<file path="src/rtl/reg_bank_pkg.sv">
// Shared widths, flag bit positions and the pending write-stage record
// for the architectural register bank.
package reg_bank_pkg;

  localparam int WIDTH  = 16;
  localparam int NREGS  = 8;
  localparam int AW     = 3;

  localparam int FLAG_Z = 2;
  localparam int FLAG_N = 1;
  localparam int FLAG_C = 0;

  // One-deep writeback stage sitting between the shifter and the array
  typedef struct packed {
    logic            valid;
    logic [AW-1:0]   addr;
    logic [WIDTH-1:0] data;
  } pend_t;

endpackage

</file>
<file path="src/rtl/reg_bank_flags.sv">
// Z/N/C status flag register, loaded from the writeback result when
// flag_en is high and held otherwise.
module reg_bank_flags
  import reg_bank_pkg::*;
(
  input  logic             clk,
  input  logic             rst_n,
  input  logic             flag_en,
  input  logic [WIDTH-1:0] result,
  input  logic             carry,
  output logic [2:0]       flags
);

  // Capture status from the current result; compare-style ops with no
  // destination still update flags here.
  always_ff @(posedge clk or negedge rst_n) begin
    if (!rst_n) begin
      flags <= '0;
    end else if (flag_en) begin
      flags[FLAG_Z] <= (result == '0);
      flags[FLAG_N] <= result[WIDTH-1];
      flags[FLAG_C] <= carry;
    end
  end

endmodule

</file>
<file path="src/rtl/reg_bank.sv">
// Eight-entry register bank with a one-deep write pipeline stage, two
// combinational read ports and Z/N/C flags.
// Optional feature: define REG_BANK_BYPASS_EN to forward the pending
// write to the read ports (read-after-write latency of one cycle).
module reg_bank
  import reg_bank_pkg::*;
(
  input  logic             clk,
  input  logic             rst_n,
  input  logic [WIDTH-1:0] sh_out,
  input  logic             alu_c,
  input  logic             wr_en,
  input  logic [AW-1:0]    wr_addr,
  input  logic             flag_en,
  input  logic [AW-1:0]    ra_addr,
  input  logic [AW-1:0]    rb_addr,
  output logic [WIDTH-1:0] ra_out,
  output logic [WIDTH-1:0] rb_out,
  output logic [2:0]       flags,
  output logic             wb_busy
);

  pend_t            pend;
  logic [WIDTH-1:0] regs [NREGS];

  // Pending stage: writes to R0 are dropped here so they never commit.
  always_ff @(posedge clk or negedge rst_n) begin
    if (!rst_n) begin
      pend <= '0;
    end else begin
      pend.valid <= wr_en && (wr_addr != '0);
      pend.addr  <= wr_addr;
      pend.data  <= sh_out;
    end
  end

  // Commit the pending write; reset drops it rather than committing.
  always_ff @(posedge clk or negedge rst_n) begin
    if (!rst_n) begin
      for (int i = 0; i < NREGS; i++) regs[i] <= '0;
    end else if (pend.valid) begin
      regs[pend.addr] <= pend.data;
    end
  end

  // Read muxes; R0 reads zero, optional forwarding from the pending stage.
  always_comb begin
    ra_out = (ra_addr == '0) ? '0 : regs[ra_addr];
    rb_out = (rb_addr == '0) ? '0 : regs[rb_addr];
`ifdef REG_BANK_BYPASS_EN
    if (pend.valid && (pend.addr == ra_addr) && (ra_addr != '0)) ra_out = pend.data;
    if (pend.valid && (pend.addr == rb_addr) && (rb_addr != '0)) rb_out = pend.data;
`else
`endif
  end

  assign wb_busy = pend.valid;

  reg_bank_flags u_flags (
    .clk     (clk),
    .rst_n   (rst_n),
    .flag_en (flag_en),
    .result  (sh_out),
    .carry   (alu_c),
    .flags   (flags)
  );

endmodule

</file>
<file path="config.mk">
export PLATFORM = ihp-sg13g2
export DESIGN_NAME = reg_bank
export DESIGN_NICKNAME = d
export VERILOG_FILES = /design/src/rtl/reg_bank_pkg.sv /design/src/rtl/reg_bank_flags.sv /design/src/rtl/reg_bank.sv
export SDC_FILE = /design/constraint.sdc
export NUM_CORES = 1
export LEC_CHECK = 0
export ABC_AREA = 1
export ABC_CLOCK_PERIOD_IN_PS = 900
export BUFFER_PORTS_ARGS = -buffer_cell sg13g2_buf_2
export CAP_MARGIN = 30
export CELL_PAD_IN_SITES_DETAIL_PLACEMENT = 1
export CELL_PAD_IN_SITES_GLOBAL_PLACEMENT = 1
export CORE_MARGIN = 20
export CORE_UTILIZATION = 47
export DETAILED_ROUTE_END_ITERATION = 8
export GPL_TIMING_DRIVEN = 0
export PLACE_DENSITY = 0.83
export SYNTH_ARGS = -nofsm -noshare
export SYNTH_HDL_FRONTEND = slang
export SYNTH_SLANG_ARGS = --single-unit
</file>
<file path="constraint.sdc">
create_clock -name clk -period 0.9 [get_ports clk]
set_input_delay 0.045 -clock clk [delete_from_list [all_inputs] [get_ports clk]]
set_output_delay 0.045 -clock clk [all_outputs]
set_load 0.02 [all_outputs]
</file>
# After elaboration in Yosys (flattened, before gate mapping)
# Cells that the tools add are included.
# totals
out_inout_bits,36
elab_cells,36
regBits,151
inputBits,30
# classes
bitwise,3
n_reduce_logical,6
n_mux,11
n_lt_le_gt_ge,4
# op_table
cell,count
bitwise mux 128 bit,1
two-way mux 16 bit,7
binary-select mux 16 bit (select 3 bit),2
demux 16 bit (select 3 bit),1
zero test 16 bit,1
"greater-or-equal comparator 4 bit, second input constant",3
NOT 3 -> 4 bit,3
zero test 3 bit,2
"less-than comparator 4 x 1 -> 1 bit, second input constant",1
nonzero test 3 bit,1
logical AND 1 bit,2

# Logic depth before layout (Yosys ltp)
# Gate-level depths: netlist (run 1).
# logic_depth
depth_word,6
depth_mapped,9
depth_no_buf,6

# By module
# A second synthesis (run 1) with hierarchy kept.
# unflattened
cells_unflattened,1126
area_unflattened_um2,15892.3
# modules_own_cells
mod,instances,seq_area_each_um2,cells_each,area_per_inst_um2
reg_bank,1,7250.3,1102,15545.8
reg_bank_flags,1,147.0,24,346.6

# Least setup slack after synthesis (run 1)
# No wires, ideal clock.
# synth_path
path_kind,flip-flop to flip-flop
start,register pend (netlist bit wb_busy)
end,register regs[21] in the netlist's numbering
t_required_ps,773
synth_period_minus_slack_ps,848
path_stages_with_launch,6
n_path_buf,2
setup_time_ps,127
path_slack_ps,52
arrival_time_ps,720
path_cell_list,dfrbpq_1 > nor2b_2 > nand2b_1 > buf_2 > buf_4 > o21ai_1
# synth_rtl
item,line,source
from (decl),reg_bank.sv:23,pend_t pend;
"to (signal, indexed assignment)",reg_bank.sv:42,regs[pend.addr] <= pend.data;
to (decl),reg_bank.sv:24,logic [WIDTH-1:0] regs [NREGS];

# Worst setup path in the final report (run 1)
# layout_path
start,register regs[80] in the netlist's numbering
end,output rb_out[0]
# layout_between
elab_chain_cells,4
# layout_rtl
item,line,source
binary-select mux 16 bit (select 3 bit),reg_bank.sv:49,rb_out = (rb_addr == '0) ? '0 : regs[rb_addr];
two-way mux 16 bit (implied by the code) (2 in series),reg_bank.sv:49,
two-way mux 16 bit,reg_bank.sv:49,
to (decl),reg_bank.sv:18,"output logic [WIDTH-1:0] rb_out,"
# No other way between the ends. The select of a mux whose other input is x is not followed.

==> results of run 1 <==
-- per-stage QoR --
step                       util  hold WS [ns]
final                     0.734         0.125
after global routing      0.734        0.0657
after CTS                 0.675         0.121
after detailed placement  0.517         0.141
after global placement    0.496         0.142
after floorplan               -        0.0772
-- cell type report --
| type | count | area [sq um] |
|---|---|---|
| plain buffers | 68 | 1420 |
| clock buffers | 49 | 1500 |
| clock inverters | 9 | 49.0 |
| fillers | 2102 | 8930 |
| inverters | 135 | 1000 |
| multi-input cells | 867 | 7870 |
| flip-flops and latches | 151 | 7510 |
| repair buffers | 353 | 5250 |
-- flip-flops by register name (all words and copies together) (netlist names) --
| signal | cells |
|---|---|
| pend | 19 |
| regs | 128 |
| u_flags.flags | 3 |
| wb_busy | 1 |
-- final timing paths --
kind | slack, ns | from | endpoint
hold / removal | 0.12 | sh_out[14] | pend[14]
setup / recovery | -0.34 | regs[80] | rb_out[0]
max in group asynchronous | 0 | rst_n | u_flags.flags[1]
hold reg to reg | 0.30 | regs[57] | regs[57]
setup reg to reg | -0.30 | wb_busy | regs[48]
min in group asynchronous | 0.32 | rst_n | regs[70]
-- critical path: stages (launching register included) --
cell and delay, ns:
sg13g2_dfrbpq_2 0.21, sg13g2_nor2_1 0.14, sg13g2_nor2b_1 0.08, sg13g2_nand2_1 0.05, sg13g2_nand2_1 0.08, sg13g2_nand2_1 0.07, sg13g2_nand2_2 0.09, sg13g2_buf_8 0.10
-- where the power goes --
part / internal [mW] / switching [mW] / total, mW
Sequential: 10.7 / 0.692 / 11.4
Clock: 5.32 / 2.94 / 8.26
Combinational: 2.23 / 3.33 / 5.57
-- timing repair --
action,4_1_cts,5_1_grt
pin swaps,117,65
setup buffers,111,79
cloned,0,0
endpoints found under the hold margin,23,0
hold buffers,23,0
setup endpoints to repair,184,196
resized for setup,495,240
-- metal layers --
| layer | wire [um] | GRT usage | share of wire | vias to the layer above |
|---|---|---|---|---|
| Metal5 | 281 | 0.000953 | 0.0038 | - |
| Metal4 | 11200 | 0.0217 | 0.15 | 48 |
| Metal3 | 29300 | 0.238 | 0.39 | 1232 |
| Metal2 | 34100 | 0.417 | 0.46 | 5722 |
| Metal1 | - | - | - | 4700 |
-- cell usage after synthesis --
master             n  area, sq um
sg13g2_buf_8      13          307
sg13g2_nand3b_1    1         12.7
sg13g2_nor3_1      1         9.07
sg13g2_buf_16      2         90.7
sg13g2_buf_1       4         29.0
sg13g2_a21oi_1     2         18.1
sg13g2_mux2_1      1         18.1
sg13g2_buf_2      27          245
sg13g2_inv_4       2         21.8
sg13g2_a21oi_2     2         29.0
sg13g2_inv_2       2         14.5
sg13g2_dfrbpq_1  151         7400
sg13g2_nor2b_2     1         12.7
sg13g2_inv_1     130          708
sg13g2_buf_4      27          392
sg13g2_inv_8       1         18.1
sg13g2_nor2b_1    36          327
sg13g2_nor2_1     44          319
sg13g2_nand3_1    96          871
sg13g2_nand2b_1    3         27.2
sg13g2_nand2_1   535         3880
sg13g2_nand2_2    16          174
sg13g2_o21ai_1   128         1160
sg13g2_nor2_2      1         10.9
-- kinds of logic after synthesis --
group	count (synthesis)	synth area share
AND/OR/NAND/NOR	734	0.351
buffers and inverters	208	0.113
flip-flops	151	0.460
AO/OA/AOI/OAI	132	0.0751
multiplexers	1	0.00113
==> reports/results.txt, run 1 <==
The number of global-route vias before repair is 10400. The tools report the post-layout instance area as 0.0246 sq mm. The final layout contains routed wiring with a total length of 74.8 mm.

The routed length per placed instance works out to 45.8 um. Vertical extent of the die: 225 um. At the worst endpoint, the required time is 0.85 ns. In the final timing run, aggregate negative setup slack is -30.26 ns.

Of all nets on the critical path, the largest fanout is 3. Count of pins on the block boundary: 66. The die covers 0.0506 sq mm. Entering global routing, the biggest net connects 17 pins. Setup violations remaining at the end of the flow were counted as 167. Clock tree synthesis found a total of 151 sinks. The proportion of synthesized chip area in sequential cells is 0.460, and the flop and latch count out of synthesis is 151. Count of yosys warnings during synthesis: 1. The final cycle utilization of the critical path came out at 1.38. The initial core utilization came out at 0.480. The critical path launch point type is a register.

Setup repair after global routing could not meet its margin everywhere. After layout, the minimum clock period comes to 1.24 ns. The relative slew slack was 0.859; the maximum ir drop on the vdd rail was 0.0160 V. For this floorplan the total number of well-tap instances is 0.

The overall power was 25.2 mW. Across the run, the number of max-cap violations was 0. For the worst setup path, the data arrival time is 1.20 ns.

The path class of the tightest hold or removal check is in -> reg. The flow ran to the end, but the final reports show violations. The run gives 0 as the number of antenna violations at the first check in global routing. The root buffer cell chosen for the clock tree is sg13g2_buf_8. Buffers inserted during clock tree synthesis total 49. After detailed routing, the number of vias per cell comes to 7.17.

The wire length of the first global-routing pass was 90.5 mm. In this run the remaining antenna-violating nets after routing total 0. The number of antenna diodes in the final layout is 0.

The run gives 1494 as the number of violations reported at the end of detailed-routing iteration 0. The final worst-path setup slack came out at -0.341 ns. The number of different library cells used by synthesis comes to 24. The logs give 1 for the number of max-fanout violations in the final report and 0.0335 sq mm for the core region area.

Synthesis produced a netlist with a net count of 1256. For this run, design rule violations remaining after detail routing come to 0. The logic depth of the worst register-to-register path works out to 7. Summing all placed instances gives a cell area of 0.0173 sq mm. Summing over every cut layer, the via total after detailed routing is 11700. Relative to the synthesized area, the layout overhead comes to 52.9%. The top cell types in the final layout, fill and taps aside, are sg13g2_nand2_1 (284), sg13g2_nand2_2 (267), sg13g2_buf_1 (163). The library cell used most frequently in the layout, excluding fill and tap cells, is sg13g2_nand2_1. The later pin in the worst-skew pair is clocked with a latency of 0.40 ns. On the final layout, the worst clock skew is 0.0263 ns.

The type of the setup path with the least slack was reg -> out. After clock tree synthesis, the clock-pin slew on the worst setup and hold paths is 0.03 ns. In this run the static leakage power is 603 nW.

The number of rows in the core area is 48, and the number of H-tree levels is 5. The x dimension of the die is 225 um, and the power density over cell area is 1020 mW/mm^2. At the pin with the least slew margin, the transition time is 0.354 ns. The final number of hold-violating endpoints is 0, and the estimated wirelength of the detail-placed design is 38.4 mm. Summing every instance area after synthesis gives 0.0161 sq mm. Count of placed standard cells including taps: 1380. Based on the critical path, the design can be clocked at up to 806 MHz. Before antenna repair, the detailed router went through 5 iterations.

For the total grt overflow, the log shows 0. The layout net count was 1655; the total global-route track usage was 0.164. At the end of routability-driven placement, the weighted congestion stood at 0.542. Final-report max-slew violation count: 0. The layout cell share with drive strength beyond 1 came out at 0.446. Along the worst hold path, the cell count comes to 2. The cell count after synthesis came out at 1226. TritonCTS built the clock tree. The count of placed standard cells in the final layout, fillers left out is 1632, and the count of buffers from port buffering is 60. The final reports fail on fanout limit, setup timing.

The capturing element type of the critical path is an output pin. The tools report the buffer levels on the longest clock path as 3. The mean cell area of the mapped netlist is 13.1 sq um. Before CTS, the worst setup slack after placement is -0.774 ns.
No activity file was read; power rests on OpenSTA's default activity.
==> run 2: changes to the inputs <==
CTS_CLUSTER_DIAMETER = 30   (was default)
TNS_END_PERCENT = 30   (was default)
==> reports/results.txt, run 2 (synthesized netlist as in run 1, its figures left out) <==
The count of pins on the block boundary is 66, and the final setup skew is 0.0195 ns. The largest registers in the layout are regs (128), pend (19), u_flags.flags (3). From synthesis to final layout, the design area changed by 44.2%. STA classifies the critical path endpoint as an output pin. The total clock buffers created by CTS is 49, and the initial core utilization is 0.480. The analysis attributes to net switching a power of 6.67 mW. In this run the register-to-register setup slack is -0.22 ns. Core region area: 0.0335 sq mm. After detailed routing, the Metal4 layer carries 9.83 mm of wire. Once detail routing completed, the nets flagged for antenna violations numbered 0. Summing all multi-input logic gate instances after layout gives 0.00783 sq mm. Of all nets on the critical path, the largest fanout is 3.

The share of total power in the clock network was 0.330. The run gives 674 nW as the standby leakage power. In this run the most critical hold path is launched from wr_addr[1]. The run gives 9910 as the number of global-route vias before repair.

The tools report the estimated wirelength of the detail-placed design as 38.4 mm. TritonCTS built the clock tree. The logic depth of the worst register-to-register path is 7, and the cell count of the worst hold path is 2.

Once layout is done, the placed cells without fillers occupy 0.0232 sq mm. Data arrives at the worst endpoint at 1.16 ns. The tools report the number of H-tree levels as 5.

The register with the most flip-flops is regs. The tools report the reg-to-reg critical path endpoint as regs[30]. The tightest min-delay check is of the in -> reg type. The tools report the maximum number of pins on one net before global-route repair as 17.

Measured along the x axis, the die boundary spans 225 um. Root buffer selected by CTS: sg13g2_buf_8. The floorplan has 48 rows.

The die covers 0.0506 sq mm. Input and output buffers added on the ports amount to 60. The flip-flop count of the largest register, all copies and words added was 128. The most numerous cell type found on the critical path is sg13g2_nand2_1. The run gives 0.459 as the part of the power in registers.

The power density over cell area was 1070 mW/mm^2; the transition time of the tightest slew-check pin was 0.363 ns. The worst register-to-register path begins at wb_busy. Biggest cell delay along the critical path: 0.21 ns.

The number of buffer and inverter instances along the worst setup path came out at 1. The cell with the largest stage delay on the worst path was sg13g2_dfrbpq_2. The tools report the count of unresolved DRC violations after routing as 0. The layout cell share with drive strength beyond 1 came out at 0.462. Setup repair after global routing could not meet its margin everywhere. Internal power comes to 18.1 mW. The post-detailed-routing wire length is 68.6 mm, and the final antenna diode count is 0. The type of the setup path with the least slack is reg -> out. The tools report the post-detailed-placement cell area as 0.0173 sq mm. The tightest hold margin came out at 0.125 ns. The average vias per placed instance was 7.10; the filler cell count was 2161.

Across the run, the number of max-cap violations was 0. Walking the worst path, the cells encountered are nor2_1 > nor2b_1 > nand2_1 > nand2_1 > nand2_1 > nand2_2 > buf_8. The tools report the critical path launch point type as a register. The detailed router finished its first iteration with 1164 violations. The detailed router put a total of 31.6 mm of wire on Metal2. The logs give 0.211 for the proportion of power drawn by combinational gates and 0.153 for the total global-route track usage. For the total grt overflow, the log shows 0.

The buffer levels on the longest clock path was 3; the sum of Metal3 wire segment lengths after detailed routing was 26.5 mm. For the layout net count, the log shows 1609. The relative slew slack was 0.855. The number of clock sinks is 151. Clock period minus worst slack: 1.21 ns. Clock-pin slew was measured on the worst setup and hold paths at 0.03 ns.

The most common library cell in the layout ignoring fill and taps is sg13g2_nand2_1. The cell family contributing the most delay on the critical path is simple AND/OR/NAND/NOR gates. The flow ran to the end, but the final reports show violations. At the end of routability-driven placement, the weighted congestion stood at 0.542. The run gives 0 as the final number of hold-violating endpoints. The via total after detailed routing came out at 11300.

Setup violations remaining at the end of the flow were counted as 156. Wire length of the first global-routing pass: 84.6 mm. The storage element area came out at 0.00755 sq mm. STA puts the critical path data required time at 0.85 ns.

The number of max-fanout violations in the final report came out at 1. The tools report the worst hold path endpoint as pend[17]. Final-report max-slew violation count: 0.

The tools report the final worst-path setup slack as -0.307 ns. The final reports fail on fanout limit, setup timing. The top cell types in the final layout, fill and taps aside, are sg13g2_nand2_1 (296), sg13g2_nand2_2 (255), sg13g2_buf_1 (142).

Number of tap cells added at floorplan: 0. Number of antenna violations at the first check in global routing: 0. Across the VDD grid, the largest voltage drop is 0.0413 V. Before antenna repair, the detailed router went through 5 iterations. Final cycle utilization of the critical path: 1.34.

Clock latency on the worst-skew pair, taken at its later pin, is 0.39 ns. In this run the vertical extent of the chip is 225 um. The maximum achievable frequency is 828 MHz. After detailed routing, the average wire length per cell comes to 43.2 um.

Net switching fraction of the power: 0.269.
-- run 2: changes by cell type in the layout (fill, tap and decap cells not counted), sizes merged --
cell,before,now
buf,447,401
-- run 2: power groups by stage --
stage | clock network (mW) | registers (mW) | logic, mW
detailed placement | 0 | 11.0 | 3.19
global placement | 0 | 11.0 | 2.94
CTS | 7.79 | 11.1 | 4.14
floorplan | 0 | 10.9 | 2.05
global route | 8.41 | 11.5 | 5.52
finish | 8.19 | 11.4 | 5.22
-- run 2: worst max path at each step --
| stage | start | cells after the start | end | slack, ns |
|---|---|---|---|---|
| final | regs[83] | 7 | ra_out[3] | -0.31 |
| after CTS | regs[80] | 5 | ra_out[0] | -0.19 |
| after floorplan | wb_busy | 5 | regs[21] | 0.05 |
| after global placement | rst_n | 1 | regs[39] | -1.32 |
| after global routing | regs[83] | 7 | ra_out[3] | -0.36 |
| after detailed placement | rb_addr[2] | 11 | rb_out[13] | -0.77 |
-- run 2: metal layers --
layer | up-vias | part of all wire | track usage
Metal5 | - | 0.0094 | 0.000136
Metal4 | 64 | 0.14 | 0.0187
Metal3 | 1116 | 0.39 | 0.223
Metal2 | 5464 | 0.46 | 0.390
Metal1 | 4609 | - | -
-- run 2: worst reg2reg max path, stage delays in order, from the launching register on --
cell	delay, ns
sg13g2_dfrbpq_2	0.21
sg13g2_nor2b_2	0.16
sg13g2_buf_2	0.11
sg13g2_nand2b_1	0.09
sg13g2_buf_8	0.12
sg13g2_buf_16	0.09
sg13g2_buf_16	0.08
sg13g2_o21ai_1	0.14
-- run 2: per-stage QoR --
step           utilization  instances  setup TNS [ns]  power [mW]  setup WS, ns
6_report             0.692       1586          -22.38        24.8        -0.307
5_1_grt              0.692       1586          -28.32        25.4        -0.356
4_1_cts              0.650       1538           -8.84        23.0        -0.191
3_5_place_dp         0.517       1380          -68.59        14.2        -0.774
3_3_place_gp         0.496       1286         -189.24        14.0         -1.32
2_1_floorplan            -       1226               0        13.0        0.0522
-- run 2: layout make-up --
cell class,instances,area share
multi-input cells,867,0.337
flip-flops and latches,151,0.325
repair buffers,303,0.171
clock buffers,49,0.0648
plain buffers,72,0.0544
inverters,135,0.0453
clock inverters,9,0.00211
-- run 2: timing repair --
item	4_1_cts	5_1_grt
hold endpoints to repair	23	0
pin swaps	115	105
hold buffers	23	0
endpoints found under the setup margin	184	185
gates resized for setup	418	262
setup buffers	77	54
==> run 3: changes to the inputs <==
BUFFER_PORTS_ARGS = default   (was -buffer_cell sg13g2_buf_2)
CORE_UTILIZATION = 35   (was 47)
DONT_BUFFER_PORTS = 1   (was default)
PLACE_DENSITY = 0.63   (was 0.83)
==> reports/results.txt, run 3 (synthesized netlist as in run 1, its figures left out) <==
The tools report the number of max-fanout violations in the final report as 2. The net switching fraction of the power works out to 0.236. At the pin with the least slew margin, the transition time is 0.324 ns. Using the TritonRoute via totals, the vias-per-cell ratio works out to 5.90. The initial core utilization is 0.355, and the number of clock sinks is 151. The run gives 26.9 mm as the Metal2 routed wirelength after detailed routing. Count of placed standard cells in the final layout, fillers left out: 1462. VDD sags by at most 0.0542 V. The flow ran to the end, but the final reports show violations. Setup repair after global routing could not meet its margin everywhere. Among the stages of the critical path, the cell type that occurs most often is sg13g2_nand2_2. X dimension of the die: 254 um.

The register with the most flip-flops in the layout has 128 of them. The Metal3 capacity usage during global routing was 0.170; the area growth from synthesis to layout was 33.7%. Setup violations remaining at the end of the flow were counted as 136. The share of total power in the clock network is 0.342, and the vertical extent of the die is 254 um. The logs give 0 for the count of maximum capacitance violations and 0 for the final antenna diode count. The Metal2 track utilization from global routing is 0.248.

The slowest stage of the critical path is the sg13g2_buf_1 cell. The run gives 0 as the count of nets left with antenna violations after detail routing. Most common library cell in the layout ignoring fill and taps: sg13g2_nand2_1. The die covers 0.0647 sq mm. The tools report the sum of Metal3 wire segment lengths after detailed routing as 23.4 mm. TritonCTS built the clock tree. The logs give 0 for the count of unresolved DRC violations after routing and 0.00837 ns for the final setup skew. Buffers placed on the I/O ports in this run total 0. The setup check on the worst reg-to-reg path leaves a slack of -0.14 ns. The logs give 0.170 for the proportion of power drawn by combinational gates and 0.489 for the part of the power in registers.

For the relative slew slack, the log shows 0.871. At the worst endpoint, the arrival time is 1.02 ns. The clock period minus worst slack is 1.06 ns, and the routed length per placed instance is 35.4 um. The final cycle utilization of the critical path was 1.18; the routed length on Metal4 was 1.38 mm. For this run, the post-layout net count is 1485. The final reports fail on hold timing, fanout limit, setup timing.

In the final layout, the registers with the most flip-flops are regs (128), pend (19), u_flags.flags (3). The post-detailed-routing wire length was 51.8 mm. The tools report the buffer levels on the longest clock path as 3. For the final number of hold-violating endpoints, the log shows 140. The worst min-delay path class is in -> async.

For the worst setup path, the data required time is 0.85 ns. Clock-pin slew was measured on the worst setup and hold paths at 0.03 ns. Detailed placement finished with a half-perimeter wire length of 39.0 mm. The logs give 0.00188 for the Metal4 capacity usage during global routing and -0.164 ns for the final worst-path setup slack. STA classifies the critical path startpoint as an input pin. The run gives -9.76 ns as the setup total negative slack. Final-report max-slew violation count: 0. Buffers inserted during clock tree synthesis total 49. In this design, the stage delay of the slowest critical-path cell is 0.26 ns.

In this run the count of I/O pins placed on the die edge is 66. For the utilization after layout, the log shows 0.475. The endpoint identified for the worst register-to-register timing path is regs[82].

The logic depth of the worst register-to-register path came out at 6. The root buffer selected by CTS is sg13g2_buf_8. For this design the total switching power over the nets is 5.44 mW. The worst setup path is captured at an output pin. The layout cell share with drive strength beyond 1 is 0.400, and the number of tap cells added at floorplan is 0.

After filler insertion, the fill cell instance count of the layout stands at 3133. Entering global routing, the biggest net connects 152 pins. Ranked by flip-flop count, first place goes to regs.

In this run the worst path has a maximum fanout of 8. The signal on the critical path passes through buf_16 > buf_8 > buf_2 > buf_1 > nor2_1 > nor2b_1 > nand2_2 > nand2_2 > nand2_2 > nand2_2. The run gives 23.0 mW as the overall power. For this run, the detailed router's first-pass iteration total came to 5. Including well taps, the total number of placed cells is 1295. For this run, the top clock speed supported by timing is 940 MHz.

The peak-usage layer in the global routing report was Metal2. The number of antenna violations at the first check in global routing is 0, and the standby leakage power is 1530 nW. For this block, the initial DRC count from the detailed router was 425.

The core region is 0.0453 sq mm. The first global-routing pass estimated 72.8 mm of wire. The congestion estimate from routability-driven global placement came to 0.514. By startpoint and endpoint, the worst setup path is classified as in -> out.

The internal cell power was 17.6 mW; the power density over cell area was 1070 mW/mm^2. The final route contains 8631 vias. Global routing finished with a remaining overflow of 0. Row generation in the floorplan step produced 56 rows. Number of global-route vias before repair: 8826.

The tools report the source of the worst register-to-register timing path as wb_busy. In the layout the commonest cells are sg13g2_nand2_1 (332), sg13g2_nand2_2 (219), sg13g2_o21ai_1 (128). The logs give 0.37 ns for the insertion delay to the later sink of the worst-skew pair and 5 for the number of H-tree levels. The tightest hold margin was -0.186 ns; the total global-route track usage was 0.103.
## run 3: changes by cell type in the layout (fill, tap and decap cells not counted), sizes merged
cell	delta
buf	-124
## run 3: worst max-delay path by stage
stage                          start         end  slack, ns
after detailed placement  rb_addr[2]  rb_out[12]      -0.75
after CTS                   regs[66]   rb_out[2]      -0.15
after global placement       wb_busy     regs[8]      -0.10
after floorplan              wb_busy    regs[21]       0.05
final                     rb_addr[2]   rb_out[1]      -0.16
after global routing        regs[82]   rb_out[2]      -0.23
## run 3: cell type report
type / count / area, sq um / share of cell area
inverters: 135 / 1010 / 0.0470
clock buffers: 49 / 1500 / 0.0699
clock inverters: 9 / 49.0 / 0.00228
flip-flops and latches: 151 / 7530 / 0.350
repair buffers: 178 / 2400 / 0.112
plain buffers: 73 / 1350 / 0.0628
multi-input cells: 867 / 7680 / 0.357
## run 3: critical path: cells and delay by family
kind / cells / cell delay [ns]
buffers and inverters: 4 / 0.48
AND/OR/NAND/NOR: 6 / 0.48
## run 3: what timing repair did
| item | 4_1_cts | 5_1_grt |
|---|---|---|
| endpoints found under the hold margin | 64 | 11 |
| pin swaps | 98 | 90 |
| hold buffers | 22 | 1 |
| gates resized for setup | 359 | 198 |
| endpoints found under the setup margin | 160 | 155 |
| setup buffers | 50 | 37 |
## run 3: metrics by stage
| stage | worst slack, ns | area (sq um) |
|---|---|---|
| finish | -0.164 | 21500 |
| detailed placement | -0.754 | 16600 |
| global placement | -0.102 | 16100 |
| CTS | -0.151 | 20400 |
| floorplan | 0.0522 | 16100 |
| global route | -0.227 | 21500 |
## run 3: routing by layer
metal   share of wire  vias to the layer above
Metal5        0.00099                        -
Metal3           0.45                      173
Metal2           0.52                     4109
Metal4          0.027                        4
Metal1              -                     4345
## run 3: power groups by stage
stage                     sequential, mW  clock, mW  combinational (mW)
final                               11.2       7.86                3.91
after detailed placement            11.0          0                2.93
after floorplan                     10.9          0                2.05
after global routing                11.3       8.19                4.31
after global placement              11.0          0                2.76
after CTS                           11.1       7.87                3.53
